## src/rtl/pong_pkg.sv

```systemverilog
// Shared field geometry, ball FSM state encoding and paddle hit test for the pong datapath.
package pong_pkg;

  localparam int FIELD_W  = 128;
  localparam int FIELD_H  = 96;
  localparam int PADDLE_W = 16;
  localparam int CENTER_X = FIELD_W / 2;
  localparam int CENTER_Y = FIELD_H / 2;

  typedef enum logic [1:0] {
    ST_SERVE  = 2'd0,
    ST_PLAY   = 2'd1,
    ST_SCORED = 2'd2,
    ST_OVER   = 2'd3
  } state_t;

  // Span is [pos-8, pos+7]; 9-bit signed keeps the span from wrapping at either field edge.
  function automatic logic paddle_hit(input logic [6:0] pos, input logic [6:0] x);
    logic signed [8:0] w_lo;
    logic signed [8:0] w_hi;
    logic signed [8:0] w_xs;
    w_lo = $signed({2'b00, pos}) - $signed(9'(PADDLE_W / 2));
    w_hi = $signed({2'b00, pos}) + $signed(9'(PADDLE_W / 2 - 1));
    w_xs = $signed({2'b00, x});
    return (w_xs >= w_lo) && (w_xs <= w_hi);
  endfunction

endpackage

```

## src/rtl/tick_gen.sv

```systemverilog
// Rate divider: single-cycle tick every CLK_HZ/RATE_HZ clocks, counter wraps after the tick cycle.
module tick_gen #(
  parameter int CLK_HZ  = 10_000_000,
  parameter int RATE_HZ = 60
) (
  input  logic clk,
  input  logic rst,
  output logic tick
);

  localparam int CUENTA = CLK_HZ / RATE_HZ;
  localparam int CW     = (CUENTA > 1) ? $clog2(CUENTA) : 1;

  logic [CW-1:0] r_cnt;

  assign tick = (r_cnt == CW'(CUENTA - 1));

  always_ff @(posedge clk) begin
    if (rst) begin
      r_cnt <= '0;
    end else if (tick) begin
      r_cnt <= '0;
    end else begin
      r_cnt <= r_cnt + 1'b1;
    end
  end

endmodule

```

## src/rtl/ball_logic.sv

```systemverilog
// Ball motion, paddle/wall reflection, miss detection and scoring; all state advances on movement ticks.
// SERVE: ball at centre, counting ticks | PLAY: one step per tick | SCORED: hold miss spot one tick | OVER: frozen until rst
module ball_logic
  import pong_pkg::*;
#(
  parameter int CLK_HZ      = 10_000_000,
  parameter int BALL_HZ     = 60,
  parameter int SERVE_TICKS = 60,
  parameter int WIN_SCORE   = 7
) (
  input  logic       clk,
  input  logic       rst,
  input  logic [6:0] pos_p0,
  input  logic [6:0] pos_p1,
  output logic [6:0] ball_x,
  output logic [6:0] ball_y,
  output logic [3:0] score0,
  output logic [3:0] score1,
  output logic       point,
  output logic       game_over
);

  localparam int          SW         = (SERVE_TICKS > 1) ? $clog2(SERVE_TICKS + 1) : 1;
  localparam logic [SW-1:0] SERVE_LAST = SW'(SERVE_TICKS - 1);
  localparam logic [6:0]  X_MAX      = 7'(FIELD_W - 1);
  localparam logic [6:0]  Y_TOP_HIT  = 7'd1;
  localparam logic [6:0]  Y_BOT_HIT  = 7'(FIELD_H - 2);

  logic w_tick;

  state_t        r_state, w_state_nx;
  logic [6:0]    r_x, w_x_nx;
  logic [6:0]    r_y, w_y_nx;
  logic          r_dx_neg, w_dx_neg_nx;
  logic          r_dy_neg, w_dy_neg_nx;
  logic          r_launch_neg, w_launch_neg_nx;
  logic          r_serve_up, w_serve_up_nx;
  logic [SW-1:0] r_serve_cnt, w_serve_cnt_nx;
  logic [3:0]    r_score0, w_score0_nx;
  logic [3:0]    r_score1, w_score1_nx;
  logic          r_point, w_point_nx;
  logic          r_game_over, w_game_over_nx;

  logic signed [7:0] w_dxv, w_dyv, w_xn, w_yn;
  logic              w_wall;

  tick_gen #(
    .CLK_HZ  (CLK_HZ),
    .RATE_HZ (BALL_HZ)
  ) u_tick (
    .clk  (clk),
    .rst  (rst),
    .tick (w_tick)
  );

  assign w_dxv  = r_dx_neg ? -8'sd1 : 8'sd1;
  assign w_dyv  = r_dy_neg ? -8'sd1 : 8'sd1;
  assign w_wall = (r_x == X_MAX && !r_dx_neg) || (r_x == 7'd0 && r_dx_neg);

  always_comb begin
    w_state_nx      = r_state;
    w_x_nx          = r_x;
    w_y_nx          = r_y;
    w_dx_neg_nx     = r_dx_neg;
    w_dy_neg_nx     = r_dy_neg;
    w_launch_neg_nx = r_launch_neg;
    w_serve_up_nx   = r_serve_up;
    w_serve_cnt_nx  = r_serve_cnt;
    w_score0_nx     = r_score0;
    w_score1_nx     = r_score1;
    w_point_nx      = 1'b0;
    w_game_over_nx  = r_game_over;
    w_xn            = $signed({1'b0, r_x}) + w_dxv;
    w_yn            = $signed({1'b0, r_y}) + w_dyv;

    if (w_tick) begin
      case (r_state)
        ST_SERVE: begin
          if (r_serve_cnt == SERVE_LAST) begin
            w_state_nx      = ST_PLAY;
            w_serve_cnt_nx  = '0;
            w_dx_neg_nx     = r_launch_neg;
            w_launch_neg_nx = ~r_launch_neg;
            w_dy_neg_nx     = r_serve_up;
          end else begin
            w_serve_cnt_nx = r_serve_cnt + 1'b1;
          end
        end
        ST_PLAY: begin
          if (w_wall) begin
            w_dx_neg_nx = ~r_dx_neg;
            w_xn        = $signed({1'b0, r_x}) - w_dxv;
          end
          w_x_nx = w_xn[6:0];
          // Paddle test uses the pre-move column.
          if (r_y == Y_TOP_HIT && r_dy_neg) begin
            if (paddle_hit(pos_p0, r_x)) begin
              w_dy_neg_nx = 1'b0;
            end else begin
              w_y_nx        = 7'd0;
              w_score1_nx   = r_score1 + 4'd1;
              w_point_nx    = 1'b1;
              w_serve_up_nx = 1'b1;
              w_state_nx    = ST_SCORED;
            end
          end else if (r_y == Y_BOT_HIT && !r_dy_neg) begin
            if (paddle_hit(pos_p1, r_x)) begin
              w_dy_neg_nx = 1'b1;
            end else begin
              w_y_nx        = 7'(FIELD_H - 1);
              w_score0_nx   = r_score0 + 4'd1;
              w_point_nx    = 1'b1;
              w_serve_up_nx = 1'b0;
              w_state_nx    = ST_SCORED;
            end
          end else begin
            w_y_nx = w_yn[6:0];
          end
        end
        ST_SCORED: begin
          if (r_score0 == 4'(WIN_SCORE) || r_score1 == 4'(WIN_SCORE)) begin
            w_state_nx     = ST_OVER;
            w_game_over_nx = 1'b1;
          end else begin
            w_state_nx     = ST_SERVE;
            w_serve_cnt_nx = '0;
            w_x_nx         = 7'(CENTER_X);
            w_y_nx         = 7'(CENTER_Y);
          end
        end
        default: begin
        end
      endcase
    end
  end

  always_ff @(posedge clk) begin
    if (rst) begin
      r_state      <= ST_SERVE;
      r_x          <= 7'(CENTER_X);
      r_y          <= 7'(CENTER_Y);
      r_dx_neg     <= 1'b0;
      r_dy_neg     <= 1'b0;
      r_launch_neg <= 1'b0;
      r_serve_up   <= 1'b0;
      r_serve_cnt  <= '0;
      r_score0     <= 4'd0;
      r_score1     <= 4'd0;
      r_point      <= 1'b0;
      r_game_over  <= 1'b0;
    end else begin
      r_state      <= w_state_nx;
      r_x          <= w_x_nx;
      r_y          <= w_y_nx;
      r_dx_neg     <= w_dx_neg_nx;
      r_dy_neg     <= w_dy_neg_nx;
      r_launch_neg <= w_launch_neg_nx;
      r_serve_up   <= w_serve_up_nx;
      r_serve_cnt  <= w_serve_cnt_nx;
      r_score0     <= w_score0_nx;
      r_score1     <= w_score1_nx;
      r_point      <= w_point_nx;
      r_game_over  <= w_game_over_nx;
    end
  end

  assign ball_x    = r_x;
  assign ball_y    = r_y;
  assign score0    = r_score0;
  assign score1    = r_score1;
  assign point     = r_point;
  assign game_over = r_game_over;

endmodule

```

## config.mk

```make
export PLATFORM = asap7
export DESIGN_NAME = ball_logic
export DESIGN_NICKNAME = d
export VERILOG_FILES = /design/src/rtl/pong_pkg.sv /design/src/rtl/tick_gen.sv /design/src/rtl/ball_logic.sv
export SDC_FILE = /design/constraint.sdc
export NUM_CORES = 1
export LEC_CHECK = 0
export ABC_AREA = 1
export BUFFER_PORTS_ARGS = -buffer_cell BUFx2_ASAP7_75t_R
export CAP_MARGIN = 25
export CORE_MARGIN = 1
export CORE_UTILIZATION = 45
export CORNER = BC
export CTS_CLUSTER_DIAMETER = 50
export DETAILED_ROUTE_END_ITERATION = 10
export GPL_TIMING_DRIVEN = 0
export HOLD_SLACK_MARGIN = 5.0
export PLACE_DENSITY = 0.68
export SLEW_MARGIN = 20
export SYNTH_ARGS = -nofsm -noshare
export SYNTH_HDL_FRONTEND = slang
export SYNTH_SLANG_ARGS = --single-unit
```

## constraint.sdc

```tcl
# times in ps, capacitances in fF
create_clock -name clk -period 670 [get_ports clk]
set_input_delay 33.5 -clock clk [delete_from_list [all_inputs] [get_ports clk]]
set_output_delay 33.5 -clock clk [all_outputs]
set_load 1 [all_outputs]
```

== After elaboration in Yosys (flattened, before gate mapping) ==
Cells that the tools add are included.
Storage, ports and cells
  latch bits: 0
  flip-flop bits (word level): 54
  memories kept: 0
  bits of input ports: 16
  memory bits (writable): 0
  bits in read-only memories: 0
  output and inout port bits: 24
  word-level logic and storage cells: 123
Cells by class
  eq/ne operators: 20
  $mul: 0
  muxes and demuxes: 38
  reduce and logical (&&, ||, !) cells: 30
  $add $sub $neg: 11
  shift-type cells: 0
  $lt $le $gt $ge: 4
  divide/modulo/power cells: 0
  bitwise operators: 7
Operators by type and width (number)
  2-to-1 mux 7 bit: 9
  one-hot mux 7 bit (2 select lines): 2
  adder 18 x 1 -> 18 bit, second input constant: 1
  equality test 18 bit, second input constant: 1
  adder 7 x 3 -> 8 bit, second input constant: 2
  >= comparator 8 bit: 2
  <= comparator 7 x 8 -> 1 bit: 2
  subtractor 7 x 4 -> 8 bit, second input constant: 2
  2-to-1 mux 1 bit: 15
  != test 3 bit, second input constant: 5
  AND reduction 5 bit: 3
  adder 7 bit: 2
  equality test 7 bit, second input constant: 2
  2-to-1 mux 2 bit: 6
  2-to-1 mux 6 bit: 2
  one-hot mux 6 bit (2 select lines): 1
  AND reduction 3 bit: 4
  AND reduction 6 bit: 2
  != test 2 bit, second input constant: 5
  adder 4 x 1 -> 4 bit, second input constant: 2
  equality test 4 x 3 -> 1 bit, second input constant: 2
  AND reduction 4 bit: 2
  nonzero test 2 bit: 4
  equality test 7 x 1 -> 1 bit, second input constant: 1
  17 further kinds: 31

== Depth between registers and ports, before layout ==
Gate-level depths: netlist (run 1).
  depth in word-level cells: 7
  depth in mapped cells: 15
  mapped depth without buffers: 14

== Cells and area by module ==
From an unflattened synthesis (run 1), not the netlist that was laid out.
Second synthesis, totals
  cells, all modules: 597
  area, all modules: 68.905 sq um
By module, submodules not included
  ball_logic: cells an instance 464, area an instance 52.138 sq um, seq. area each 10.498 sq um, times used 1
  tick_gen: cells an instance 133, area an instance 16.767 sq um, seq. area each 5.249 sq um, times used 1

== Worst setup path before layout (run 1) ==
OpenSTA, ideal clock, no wires.
  kind: register to register
  from: reg r_x[2], in the netlist ball_x[2]
  to: reg r_x[6], in the netlist ball_x[6]
  period minus slack after synthesis: 281.4 ps
  path buffers: 0
  cell stages (with the launch flop): 14
  library setup time: 15.3 ps
  data required time: 654.7 ps
  slack: 388.6 ps
  data arrival time: 266.1 ps
  cell sequence: DFFHQNx1 INVx3 OR4x1 OR5x1 NAND2x2 FAx1 INVx1 AO21x1 NOR2x1 NOR2x1 INVx1 NAND2x1 AOI21x1 NAND2x1
On the way
  cells in the longest elaborated chain, start to end: 5
  elaborated cells between the ends (all ways): 9
  those cells by class: add/sub: 2; eq/ne: 1; mux: 2; reduce/logical: 4
RTL lines
  from (decl): RTL line ball_logic.sv:32  | logic [6:0] r_x, w_x_nx;
  from (signal assigned): RTL line ball_logic.sv:140  | r_x <= 7'(CENTER_X);
  from (signal assigned): RTL line ball_logic.sv:153  | r_x <= w_x_nx;
  branches (longest 3 deep; another with adder 7 bit)
  2-to-1 mux 7 bit *: RTL line ball_logic.sv:90  | if (w_wall) begin
  one-hot mux 7 bit (2 select lines) *: RTL line ball_logic.sv:77  | case (r_state)
Mark *: on every way between the ends.
A chain may end at the register's enable or synchronous reset.

== Worst setup path in the final report (run 1) ==
Same ends and word-level chain as after synthesis.

==> impl_metrics.py, run 1 <==
metrics = {
    "outcome": {
        "status": "complete, no violations",
    },
    "clocking": {
        "cts_buffer_depth": 2,
        "cts-root-buf": "BUFx4",
        "cts_resized": 0,
        "clkSinkCount": 54,
        "cts_made_buffers": 5,
        "cts_tree": "done",
        "cts_hold_buf": 0,
        "htreeDepth": 2,
        "clkLatencyLatePin_ps": 45,
        "path_clk_slew_ps": 24,
        "post-cts-setup-buffers": 0,
    },
    "cells_and_area": {
        "fillers": 768,
        "nNetsFinal": 645,
        "final_cell_mix": "INVx1, NAND2x1, NOR2x1",
        "area_growth_pct": 9.673,
        "drive_gt1_frac": 0.2472,
        "diodes": 0,
        "final_common_cell": "INVx1",
    },
    "critical_path": {
        "endpoint": "ball_x[6]",
        "crit_start": "ball_x[2]",
        "worst-r2r-cell-count": 13,
        "crit_path_max_incr_delay_ps": 56,
        "critPathMaxFanout": 10,
        "end_kind": "register",
        "arrival_ps": 343,
        "worstPathCellList": "INVx3, OR4x1, OR5x1, NAND2x2, FAx1, INVx1, AO21x1, NOR2x1, NOR2x1, INVx1, NAND2x1, AOI21x1, NAND2x1",
        "cp-start-kind": "register",
        "worstSetupPathType": "register to register",
        "critPathBufInv": 3,
        "r2r-start": "ball_x[2]",
        "cpMaxStageDelayCell": "DFFHQNx1",
        "cp_data_required_time_ps": 707,
        "cp_top_family": "simple AND/OR/NAND/NOR gates",
        "r2r_setup_slack_ps": 365,
        "cp.depth": 13,
        "r2r-end": "ball_x[6]",
    },
    "timing": {
        "slew_viol_final": 0,
        "slew_headroom": 0.7928,
        "hold_viol": 0,
        "worst_pin_slew_ps": 66.30,
        "finalSetupViolations": 0,
        "setup_tns_ps": 0,
        "whs_ps": 15.75,
        "clock_skew_ps": 3.255,
        "rsz0062_at_grt": "false",
        "finalCritPeriodShare": 0.4555,
        "clock.fmax_mhz": 3277,
        "min_period_ps": 305.2,
    },
    "detailed_routing": {
        "drt-m2-wl_um": 527,
        "routed_via_density": 6.891,
        "detail_route.wl_per_cell_um": 1.731,
        "dr_wl_m3_um": 598,
        "drt_first_pass_iters": 3,
        "wirelength_um": 1238,
        "dr_wl_m4_um": 90,
        "drc_errors": 0,
        "drtAntennaViolNets": 0,
        "drt-initial-drc-count": 114,
        "dr_total_vias": 4927,
    },
    "floorplanning": {
        "io_pins": 40,
        "die_y_um": 14.02,
        "rows": 44,
        "start_util": 0.4562,
        "dieArea_um2": 196.4,
        "die_x_um": 14.02,
        "core_area_um2": 142.4,
    },
    "global_routing": {
        "grt_overflow": 0,
        "grt_pass1_vias": 4597,
        "grt_max_degree": 17,
        "grt_pass1_wl_um": 2063,
        "grt_use_total": 0.07917,
    },
    "synth": {
        "yosysUniqueCellTypes": 37,
        "synth_cells": 583,
        "netlist_area_um2": 64.97,
        "syn_avg_cell_area_um2": 0.1114,
        "synth_warnings": 1,
        "ys.flop_type": "DFFHQNx1",
        "ys_ff_latch": 54,
        "ys_seq_area_frac": 0.2424,
        "syn_nets": 602,
        "async_flop_share": 0,
    },
    "hold_path": {
        "hold_depth": 3,
        "hold_path_class": "primary input to register",
    },
    "placement": {
        "place.gp.congestion": 0.5681,
        "post-dp-hpwl_um": 981.8,
        "io_buffers": 36,
    },
    "pwr": {
        "p_sw_w": 0.00006246,
        "seqPwrFrac": 0.513,
        "powerDensity_mw_per_mm2": 3327,
        "ir_worst_vdd_mv": 1.768,
        "p_leak_nw": 46.52,
        "p_int_w": 0.0001745,
        "power_frac_comb": 0.142,
        "clkPwrFrac": 0.345,
        "p_sw_frac": 0.2635,
    },
    "job": {
        "drv_cap": 0,
    },
}
-- worst min-delay path by stage --
stage | to | slack (ps) | startpoint
2_1_floorplan | u_tick.r_cnt[16] | 37 | u_tick.r_cnt[16]
3_3_place_gp | u_tick.r_cnt[16] | 40 | u_tick.r_cnt[16]
3_5_place_dp | u_tick.r_cnt[16] | 39 | u_tick.r_cnt[16]
4_1_cts | ball_y[1] | 15 | rst
5_1_grt | ball_y[1] | 16 | rst
6_report | ball_y[1] | 16 | rst
-- cell type report --
| type | instances | area [um^2] | share of cell area |
|---|---|---|---|
| inverter | 103 | 4.593 | 0.06446 |
| multi-input combinational | 412 | 43.43 | 0.6096 |
| buffer | 14 | 1.196 | 0.01678 |
| tap | 88 | 2.566 | 0.03601 |
| timing repair buffer | 36 | 2.624 | 0.03683 |
| clock inverter | 1 | 0.07290 | 0.001023 |
| sequential | 54 | 15.75 | 0.2210 |
| clock buffer | 7 | 1.021 | 0.01432 |
-- routing by layer --
layer | global-route usage | vias to the layer above | share of wire
M1 | - | 2000 | -
M2 | 0.1935 | 2678 | 0.43
M3 | 0.1564 | 227 | 0.48
M4 | 0.01830 | 22 | 0.073
M5 | 0.01464 | 0 | 0.017
M6 | 0 | 0 | 0
M7 | 0 | - | 0
-- through the flow --
step                      worst slack (ps)  total power (W)    util  instance area (um^2)  cells
final                                364.8        0.0002370  0.5003                 71.25    715
after global routing                 357.1        0.0002430  0.5003                 71.25    715
after CTS                            368.8        0.0002381  0.5003                 71.25    715
after detailed placement             368.2        0.0001603  0.4926                 70.16    707
after global placement               367.6        0.0001599  0.4926                 70.16    707
after floorplan                      388.6        0.0001546       -                 64.97    583
-- power groups by stage --
stage,logic (W),clock network [W],registers [W]
6_report,0.0000338,0.0000817,0.000122
5_1_grt,0.0000353,0.0000861,0.000122
4_1_cts,0.0000338,0.0000827,0.000122
3_5_place_dp,0.0000337,0,0.000127
3_3_place_gp,0.0000333,0,0.000127
2_1_floorplan,0.0000281,0,0.000127
-- synthesized netlist by cell type, drive strengths merged, types with 2 or more instances --
master  count  area, um^2
OA22        2      0.2916
AND4        6      0.6124
INV       103       4.593
AND3       32       2.814
BUF        14       1.196
XNOR2       2      0.3208
MAJ         6      0.7873
NAND2      68       6.357
OA21       14       1.429
FA          3      0.6124
AO21       45       3.937
OR2         2      0.1750
AOI21      45       5.249
AO22        4      0.5249
OR5         6      0.6998
AND5        4      0.4666
OR3         4      0.3499
NOR3        4      0.6415
NAND3       8       1.283
OAI21      23       2.683
AND2       30       2.624
NOR2       60       5.482
XOR2       18       2.887
OA211       7      0.8165
AOI211      4      0.6998
OR4        12       1.225
DFFHQN     54       15.75
-- worst min-delay path, cell delays in order --
cell and delay (ps):
BUFx2 20, AO21x1 14, NOR2x1 6
-- state kept, by name, indices dropped and copies added, names as in the netlist --
signal	flops
r_dx_neg	1
r_state	2
ball_y	7
r_serve_up	1
score0	4
ball_x	7
r_serve_cnt	6
point	1
r_dy_neg	1
u_tick.r_cnt	18
score1	4
game_over	1
r_launch_neg	1
-- logic make-up after synthesis --
family	count (synthesis)	synth area share
AO/OA/AOI/OAI	147	0.2478
XOR/XNOR	20	0.04937
adder cells (fa/ha/maj)	9	0.02154
AND/OR/NAND/NOR	236	0.3499
flip-flops	54	0.2424
buffers and inverters	117	0.08909
No activity file was read; power rests on OpenSTA's default activity.
==> run 2, diff against run 1 <==
Settings changed: ABC_AREA 1 to 0.
Clock period 670 ps to 307 ps, I/O delays scaled along.
==> run 2 against run 1 <==
Worst setup slack worse by 360 ps. Critical path type unchanged. Highest routed layer unchanged. Sequential power up 120%. Hold slack worse by 1.5 ps. Wire length down 6.3%. Largest cell class unchanged. Maximum frequency up 1.1%. Sequential share of layout area up 2.0 points. Clock skew down 0.29 ps. Clock power up 62%. Non-clock buffer count up 19. Cell area down 8.2%.
==> impl_metrics.py, run 2 <==
metrics = {
    "synth": {
        "synth_cells": 491,
        "synth_warnings": 1,
        "syn_nets": 510,
        "syn_avg_cell_area_um2": 0.1198,
        "synth_common_cells": "INVx1, DFFHQNx1, AND3x1",
        "ys_ff_latch": 54,
        "async_flop_share": 0,
        "ys_top_cells_by_area": "DFFHQNx1, AND3x1, XNOR2x2",
        "ys.flop_type": "DFFHQNx1",
        "yosysUniqueCellTypes": 45,
        "ys_seq_area_frac": 0.2677,
        "yosysTopAreaCell": "DFFHQNx1",
        "netlist_area_um2": 58.82,
        "synth.most_common_cell": "INVx1",
        "synth_top_area_share": 0.2677,
    },
    "critical_path": {
        "end_kind": "register",
        "arrival_ps": 339,
        "cp_data_required_time_ps": 344,
        "critPathMaxFanout": 4,
        "cp-start-kind": "register",
        "worstSetupPathType": "register to register",
    },
    "cells_and_area": {
        "postLayoutCellArea_um2": 65.42,
        "nNetsFinal": 559,
        "fillers": 661,
        "area_growth_pct": 11.23,
        "drive_gt1_frac": 0.3796,
        "largest_reg_flops": 18,
        "diodes": 0,
        "final_cell_mix": "INVx1, BUFx2, DFFHQNx1",
        "final_common_cell": "INVx1",
        "top_register": "u_tick.r_cnt",
    },
    "global_routing": {
        "grt_max_degree": 16,
        "grt_pass1_vias": 4268,
        "grt_use_total": 0.07959,
        "grt_pass1_wl_um": 1902,
        "grt_overflow": 0,
    },
    "placement": {
        "post-dp-hpwl_um": 882,
        "place.gp.congestion": 0.5497,
        "io_buffers": 30,
        "dpl_cell_area_um2": 63.55,
    },
    "floorplanning": {
        "rows": 42,
        "core_area_um2": 129.2,
        "die_x_um": 13.43,
        "die_y_um": 13.43,
        "dieArea_um2": 180.4,
        "start_util": 0.4552,
        "io_pins": 40,
    },
    "timing": {
        "min_period_ps": 302.0,
        "slew_headroom": 0.7670,
        "hold_viol": 0,
        "slew_viol_final": 0,
        "worst_pin_slew_ps": 74.55,
        "setup_tns_ps": 0,
        "finalCritPeriodShare": 0.9836,
        "rsz0062_at_grt": "false",
        "clock_skew_ps": 2.965,
        "finalSetupViolations": 0,
        "clock.fmax_mhz": 3312,
    },
    "detailed_routing": {
        "drtAntennaViolNets": 0,
        "detail_route.wl_per_cell_um": 1.859,
        "dr_total_vias": 4456,
        "routed_via_density": 7.141,
        "wirelength_um": 1160,
        "drt-initial-drc-count": 113,
        "drc_errors": 0,
        "drt_first_pass_iters": 3,
    },
    "clocking": {
        "cts_tree": "done",
        "htreeDepth": 2,
        "path_clk_slew_ps": 21,
        "clkLatencyLatePin_ps": 45,
        "cts-root-buf": "BUFx4",
        "cts_made_buffers": 5,
        "clkSinkCount": 54,
        "cts_buffer_depth": 2,
    },
    "pwr": {
        "powerDensity_mw_per_mm2": 7035,
        "ir_worst_vdd_mv": 2.850,
        "p_leak_nw": 44.99,
    },
    "job": {
        "drv_cap": 0,
    },
    "hold_path": {
        "hold_path_class": "primary input to register",
    },
    "outcome": {
        "status": "complete, no violations",
    },
}
[run 2: changes by cell type in the layout (fill, tap and decap cells not counted), sizes merged, moves of 8 or more]
cell and delta:
NAND2 -45, INV -45, AND4 +9, AOI21 -38, OAI21 -8, AO21 -14, XNOR2 +18, XOR2 -10
BUF +18, NOR2 -37, OR2 +10, OR3 +28
[run 2: kinds of logic after synthesis]
logic type / after synthesis / synth area share
flip-flops: 54 / 0.2677
adder cells (fa/ha/maj): 9 / 0.02380
AO/OA/AOI/OAI: 118 / 0.2400
XOR/XNOR: 28 / 0.07660
AND/OR/NAND/NOR: 197 / 0.3141
buffers and inverters: 85 / 0.07784
[run 2: final cells by class]
cell class | count | area, um^2 | area share
multi-input combinational | 352 | 38.59 | 0.5899
sequential | 54 | 15.78 | 0.2411
timing repair buffer | 45 | 3.543 | 0.05416
inverter | 58 | 2.595 | 0.03967
tap | 84 | 2.449 | 0.03744
buffer | 24 | 1.764 | 0.02697
clock buffer | 6 | 0.6269 | 0.009583
clock inverter | 1 | 0.07290 | 0.001114
[run 2: worst max-delay path, stage by stage (launching register included)]
cell	delay, ps
DFFHQNx1	47
OR5x2	44
OR4x2	37
OR3x2	31
OR3x2	31
OR3x2	30
OR3x2	28
OR2x2	20
XNOR2x1	10
AND2x4	14
[run 2: metrics by stage]
stage / util / instances / hold slack (ps) / setup WS [ps] / total power, W
floorplan: - / 491 / 30.06 / -18.67 / 0.0003284
global placement: 0.4919 / 605 / 46.55 / -32.13 / 0.0003363
detailed placement: 0.4919 / 605 / 46.57 / -34.60 / 0.0003370
CTS: 0.5037 / 621 / 13.19 / 1.774 / 0.0004627
global route: 0.5063 / 624 / 13.98 / 0.1122 / 0.0004726
finish: 0.5063 / 624 / 14.21 / 5.022 / 0.0004602
[run 2: what timing repair did]
| action | 4_1_cts | 5_1_grt |
|---|---|---|
| hold endpoints to repair | 6 | 0 |
| setup buffers | 9 | 5 |
| gates resized for setup | 3 | 3 |
| pin swaps | 2 | 5 |
| hold buffers | 1 | 0 |
| setup endpoints to repair | 5 | 5 |
[run 2: worst paths after layout]
path / startpoint / end / slack [ps] / cells past startpoint
worst min-delay path: rst / u_tick.r_cnt[4] / 14 / 4
worst max register to register: u_tick.r_cnt[3] / u_tick.r_cnt[17] / 5 / 9
worst max-delay path: u_tick.r_cnt[3] / u_tick.r_cnt[17] / 5 / 9
worst min register to register: u_tick.r_cnt[4] / u_tick.r_cnt[4] / 47 / 2
[run 2: power by group]
group	switching, W	internal [W]	total, W
clock network	0.0000832	0.0000491	0.000132
registers	0.00000100	0.000265	0.000266
logic	0.0000328	0.0000294	0.0000623
total	0.000117	0.000343	0.000460
[run 2: routing by layer]
metal | wire, um | vias to the layer above | share of wire | global-route usage
M1 | - | 1809 | - | -
M2 | 467 | 2425 | 0.40 | 0.1784
M3 | 588 | 184 | 0.51 | 0.1698
M4 | 71 | 38 | 0.061 | 0.01708
M5 | 33 | 0 | 0.028 | 0.01879
M6 | 0 | 0 | 0 | 0
M7 | 0 | - | 0 | 0
==> run 3, diff against run 2 <==
Settings changed: ABC_CLOCK_PERIOD_IN_PS set to 270, CORE_MARGIN 1 to 1.2, PLACE_DENSITY 0.68 to 0.7.
Clock period 307 ps to 270 ps, I/O delays scaled along.
==> run 3 against run 2 <==
The flow now finishes with violations (negative setup slack). Clock power increased by 47%. Hold slack worse by 3.2 ps. Cell area grew 3.2%. Sequential cell count did not move. Utilization up 3.1 points. Critical path depth grew 3. Clock skew is 0.39 ps higher. Largest cell class unchanged. Largest power group unchanged.
==> impl_metrics.py, run 3 (synthesis gave the netlist of run 2 again) <==
metrics = {
    "outcome": {
        "status": "finished with violations",
        "violations": "negative setup slack",
    },
    "placement": {
        "dpl_worst_slack_ps": -71.18,
        "place.gp.congestion": 0.5616,
        "io_buffers": 30,
        "post-dp-hpwl_um": 874.4,
    },
    "pwr": {
        "p_sw_frac": 0.2352,
        "clkPwrFrac": 0.341,
        "ir_worst_vdd_mv": 3.498,
        "p_leak_nw": 48.56,
        "seqPwrFrac": 0.532,
        "power_frac_comb": 0.127,
        "powerDensity_mw_per_mm2": 8417,
        "p_sw_w": 0.0001336,
        "p_int_w": 0.0004345,
    },
    "timing": {
        "fin_ws_ps": -24.30,
        "hold_viol": 0,
        "finalCritPeriodShare": 1.090,
        "min_period_ps": 294.3,
        "slew_headroom": 0.7660,
        "clock_skew_ps": 3.358,
        "slew_viol_final": 0,
        "finalSetupViolations": 11,
        "rsz0062_at_grt": "true",
        "setup_tns_ps": -97.95,
        "worst_pin_slew_ps": 74.89,
        "clock.fmax_mhz": 3398,
    },
    "detailed_routing": {
        "drtAntennaViolNets": 0,
        "drc_errors": 0,
        "drt_first_pass_iters": 4,
        "dr_wl_m3_um": 596,
        "detail_route.wl_per_cell_um": 1.834,
        "dr_total_vias": 4584,
        "wirelength_um": 1170,
        "drt-initial-drc-count": 71,
        "routed_via_density": 7.185,
        "dr_wl_m4_um": 76,
        "drt-m2-wl_um": 457,
    },
    "critical_path": {
        "cp_top_family": "simple AND/OR/NAND/NOR gates",
        "worst-r2r-cell-count": 12,
        "r2r_setup_slack_ps": -24,
        "end_kind": "register",
        "crit_start": "ball_x[3]",
        "critPathMaxFanout": 3,
        "r2r-end": "ball_x[5]",
        "cp-start-kind": "register",
        "endpoint": "ball_x[5]",
        "cp_data_required_time_ps": 307,
        "r2r-start": "ball_x[3]",
        "worstPathCellList": "OR4x1, OR4x1, AND2x2, OR2x6, FAx1, BUFx3, FAx1, OA21x2, OA21x2, XNOR2x2, AO22x1, AND2x2",
        "critPathBufInv": 1,
        "arrival_ps": 331,
        "cp.depth": 12,
        "worstSetupPathType": "register to register",
        "crit_path_max_incr_delay_ps": 46,
        "cpMaxStageDelayCell": "DFFHQNx2",
    },
    "job": {
        "drv_cap": 0,
    },
    "cells_and_area": {
        "diodes": 0,
        "fillers": 669,
        "post-route-util": 0.5377,
        "largest_reg_flops": 18,
        "nNetsFinal": 575,
        "final_common_cell": "INVx1",
        "final_cell_mix": "INVx1, BUFx2, DFFHQNx1",
        "area_growth_pct": 14.77,
        "drive_gt1_frac": 0.4101,
        "top_register": "u_tick.r_cnt",
    },
    "floorplanning": {
        "io_pins": 40,
        "die_x_um": 13.83,
        "dieArea_um2": 191.3,
        "rows": 41,
        "start_util": 0.4685,
        "core_area_um2": 125.5,
        "die_y_um": 13.83,
    },
    "clocking": {
        "cts_made_buffers": 5,
        "cts_tree": "done",
        "cts_buffer_depth": 2,
        "path_clk_slew_ps": 22,
        "cts-root-buf": "BUFx4",
        "clkSinkCount": 54,
        "clkLatencyLatePin_ps": 45,
        "htreeDepth": 2,
    },
    "global_routing": {
        "grt_pass1_wl_um": 1922,
        "grt_max_degree": 16,
        "grt_overflow": 0,
        "grt_pass1_vias": 4299,
        "grt_use_total": 0.07324,
    },
    "hold_path": {
        "hold_path_class": "primary input to register",
    },
}
[run 3: cell types whose count changed in the layout (fill, tap and decap cells not counted), sizes merged]
| cell | change |
|---|---|
| BUF | +17 |
| INV | -1 |
[run 3: worst min path at each step]
stage / start / end / slack [ps] / cells after the start
after floorplan: rst / u_tick.r_cnt[3] / 28 / 2
after global placement: u_tick.r_cnt[16] / u_tick.r_cnt[16] / 47 / 2
after CTS: rst / u_tick.r_cnt[7] / 11 / 4
final: rst / u_tick.r_cnt[7] / 11 / 4
after detailed placement: u_tick.r_cnt[4] / u_tick.r_cnt[4] / 47 / 2
after global routing: rst / u_tick.r_cnt[4] / 12 / 4
[run 3: power groups by stage]
stage | clock network (W) | registers (W) | logic, W
floorplan | 0 | 0.000315 | 0.0000581
global placement | 0 | 0.000316 | 0.0000669
detailed placement | 0 | 0.000316 | 0.0000677
CTS | 0.000196 | 0.000303 | 0.0000703
global route | 0.000205 | 0.000303 | 0.0000752
finish | 0.000194 | 0.000303 | 0.0000721
[run 3: area by class of cell]
class | count | area, um^2 | area share
plain buffers | 23 | 1.764 | 0.02613
clock buffers | 7 | 1.021 | 0.01512
multi-input cells | 352 | 38.70 | 0.5732
inverters | 58 | 2.624 | 0.03888
flip-flops and latches | 54 | 15.80 | 0.2341
repair buffers | 62 | 5.205 | 0.07711
well taps | 82 | 2.391 | 0.03542
[run 3: worst reg2reg max path: stages, from the launching register on]
cell and delay, ps:
DFFHQNx2 46, OR4x1 28, OR4x1 29, AND2x2 19
OR2x6 20, FAx1 20, BUFx3 20, FAx1 19
OA21x2 21, OA21x2 17, XNOR2x2 20, AO22x1 15
AND2x2 14
[run 3: per-layer routing]
layer	vias up	track usage	part of all wire
M1	1840	-	-
M2	2465	0.1638	0.39
M3	232	0.1585	0.51
M4	47	0.01395	0.065
M5	0	0.01651	0.033
M6	0	0	0
M7	-	0	0
[run 3: repair_timing]
| action | 4_1_cts | 5_1_grt |
|---|---|---|
| hold buffers | 1 | 0 |
| setup buffers | 23 | 8 |
| cloned | 0 | 0 |
| pin swaps | 31 | 25 |
| endpoints found under the hold margin | 6 | 0 |
| endpoints found under the setup margin | 18 | 20 |
| resized for setup | 14 | 6 |
[run 3: per-stage QoR]
stage | total power [W] | instance area, um^2 | hold slack, ps | instances
floorplan | 0.0003735 | 58.93 | 28.21 | 491
global route | 0.0005824 | 67.51 | 11.55 | 638
finish | 0.0005682 | 67.51 | 11.01 | 638
detailed placement | 0.0003833 | 63.51 | 46.63 | 603
global placement | 0.0003825 | 63.51 | 46.83 | 603
CTS | 0.0005694 | 66.92 | 10.88 | 633
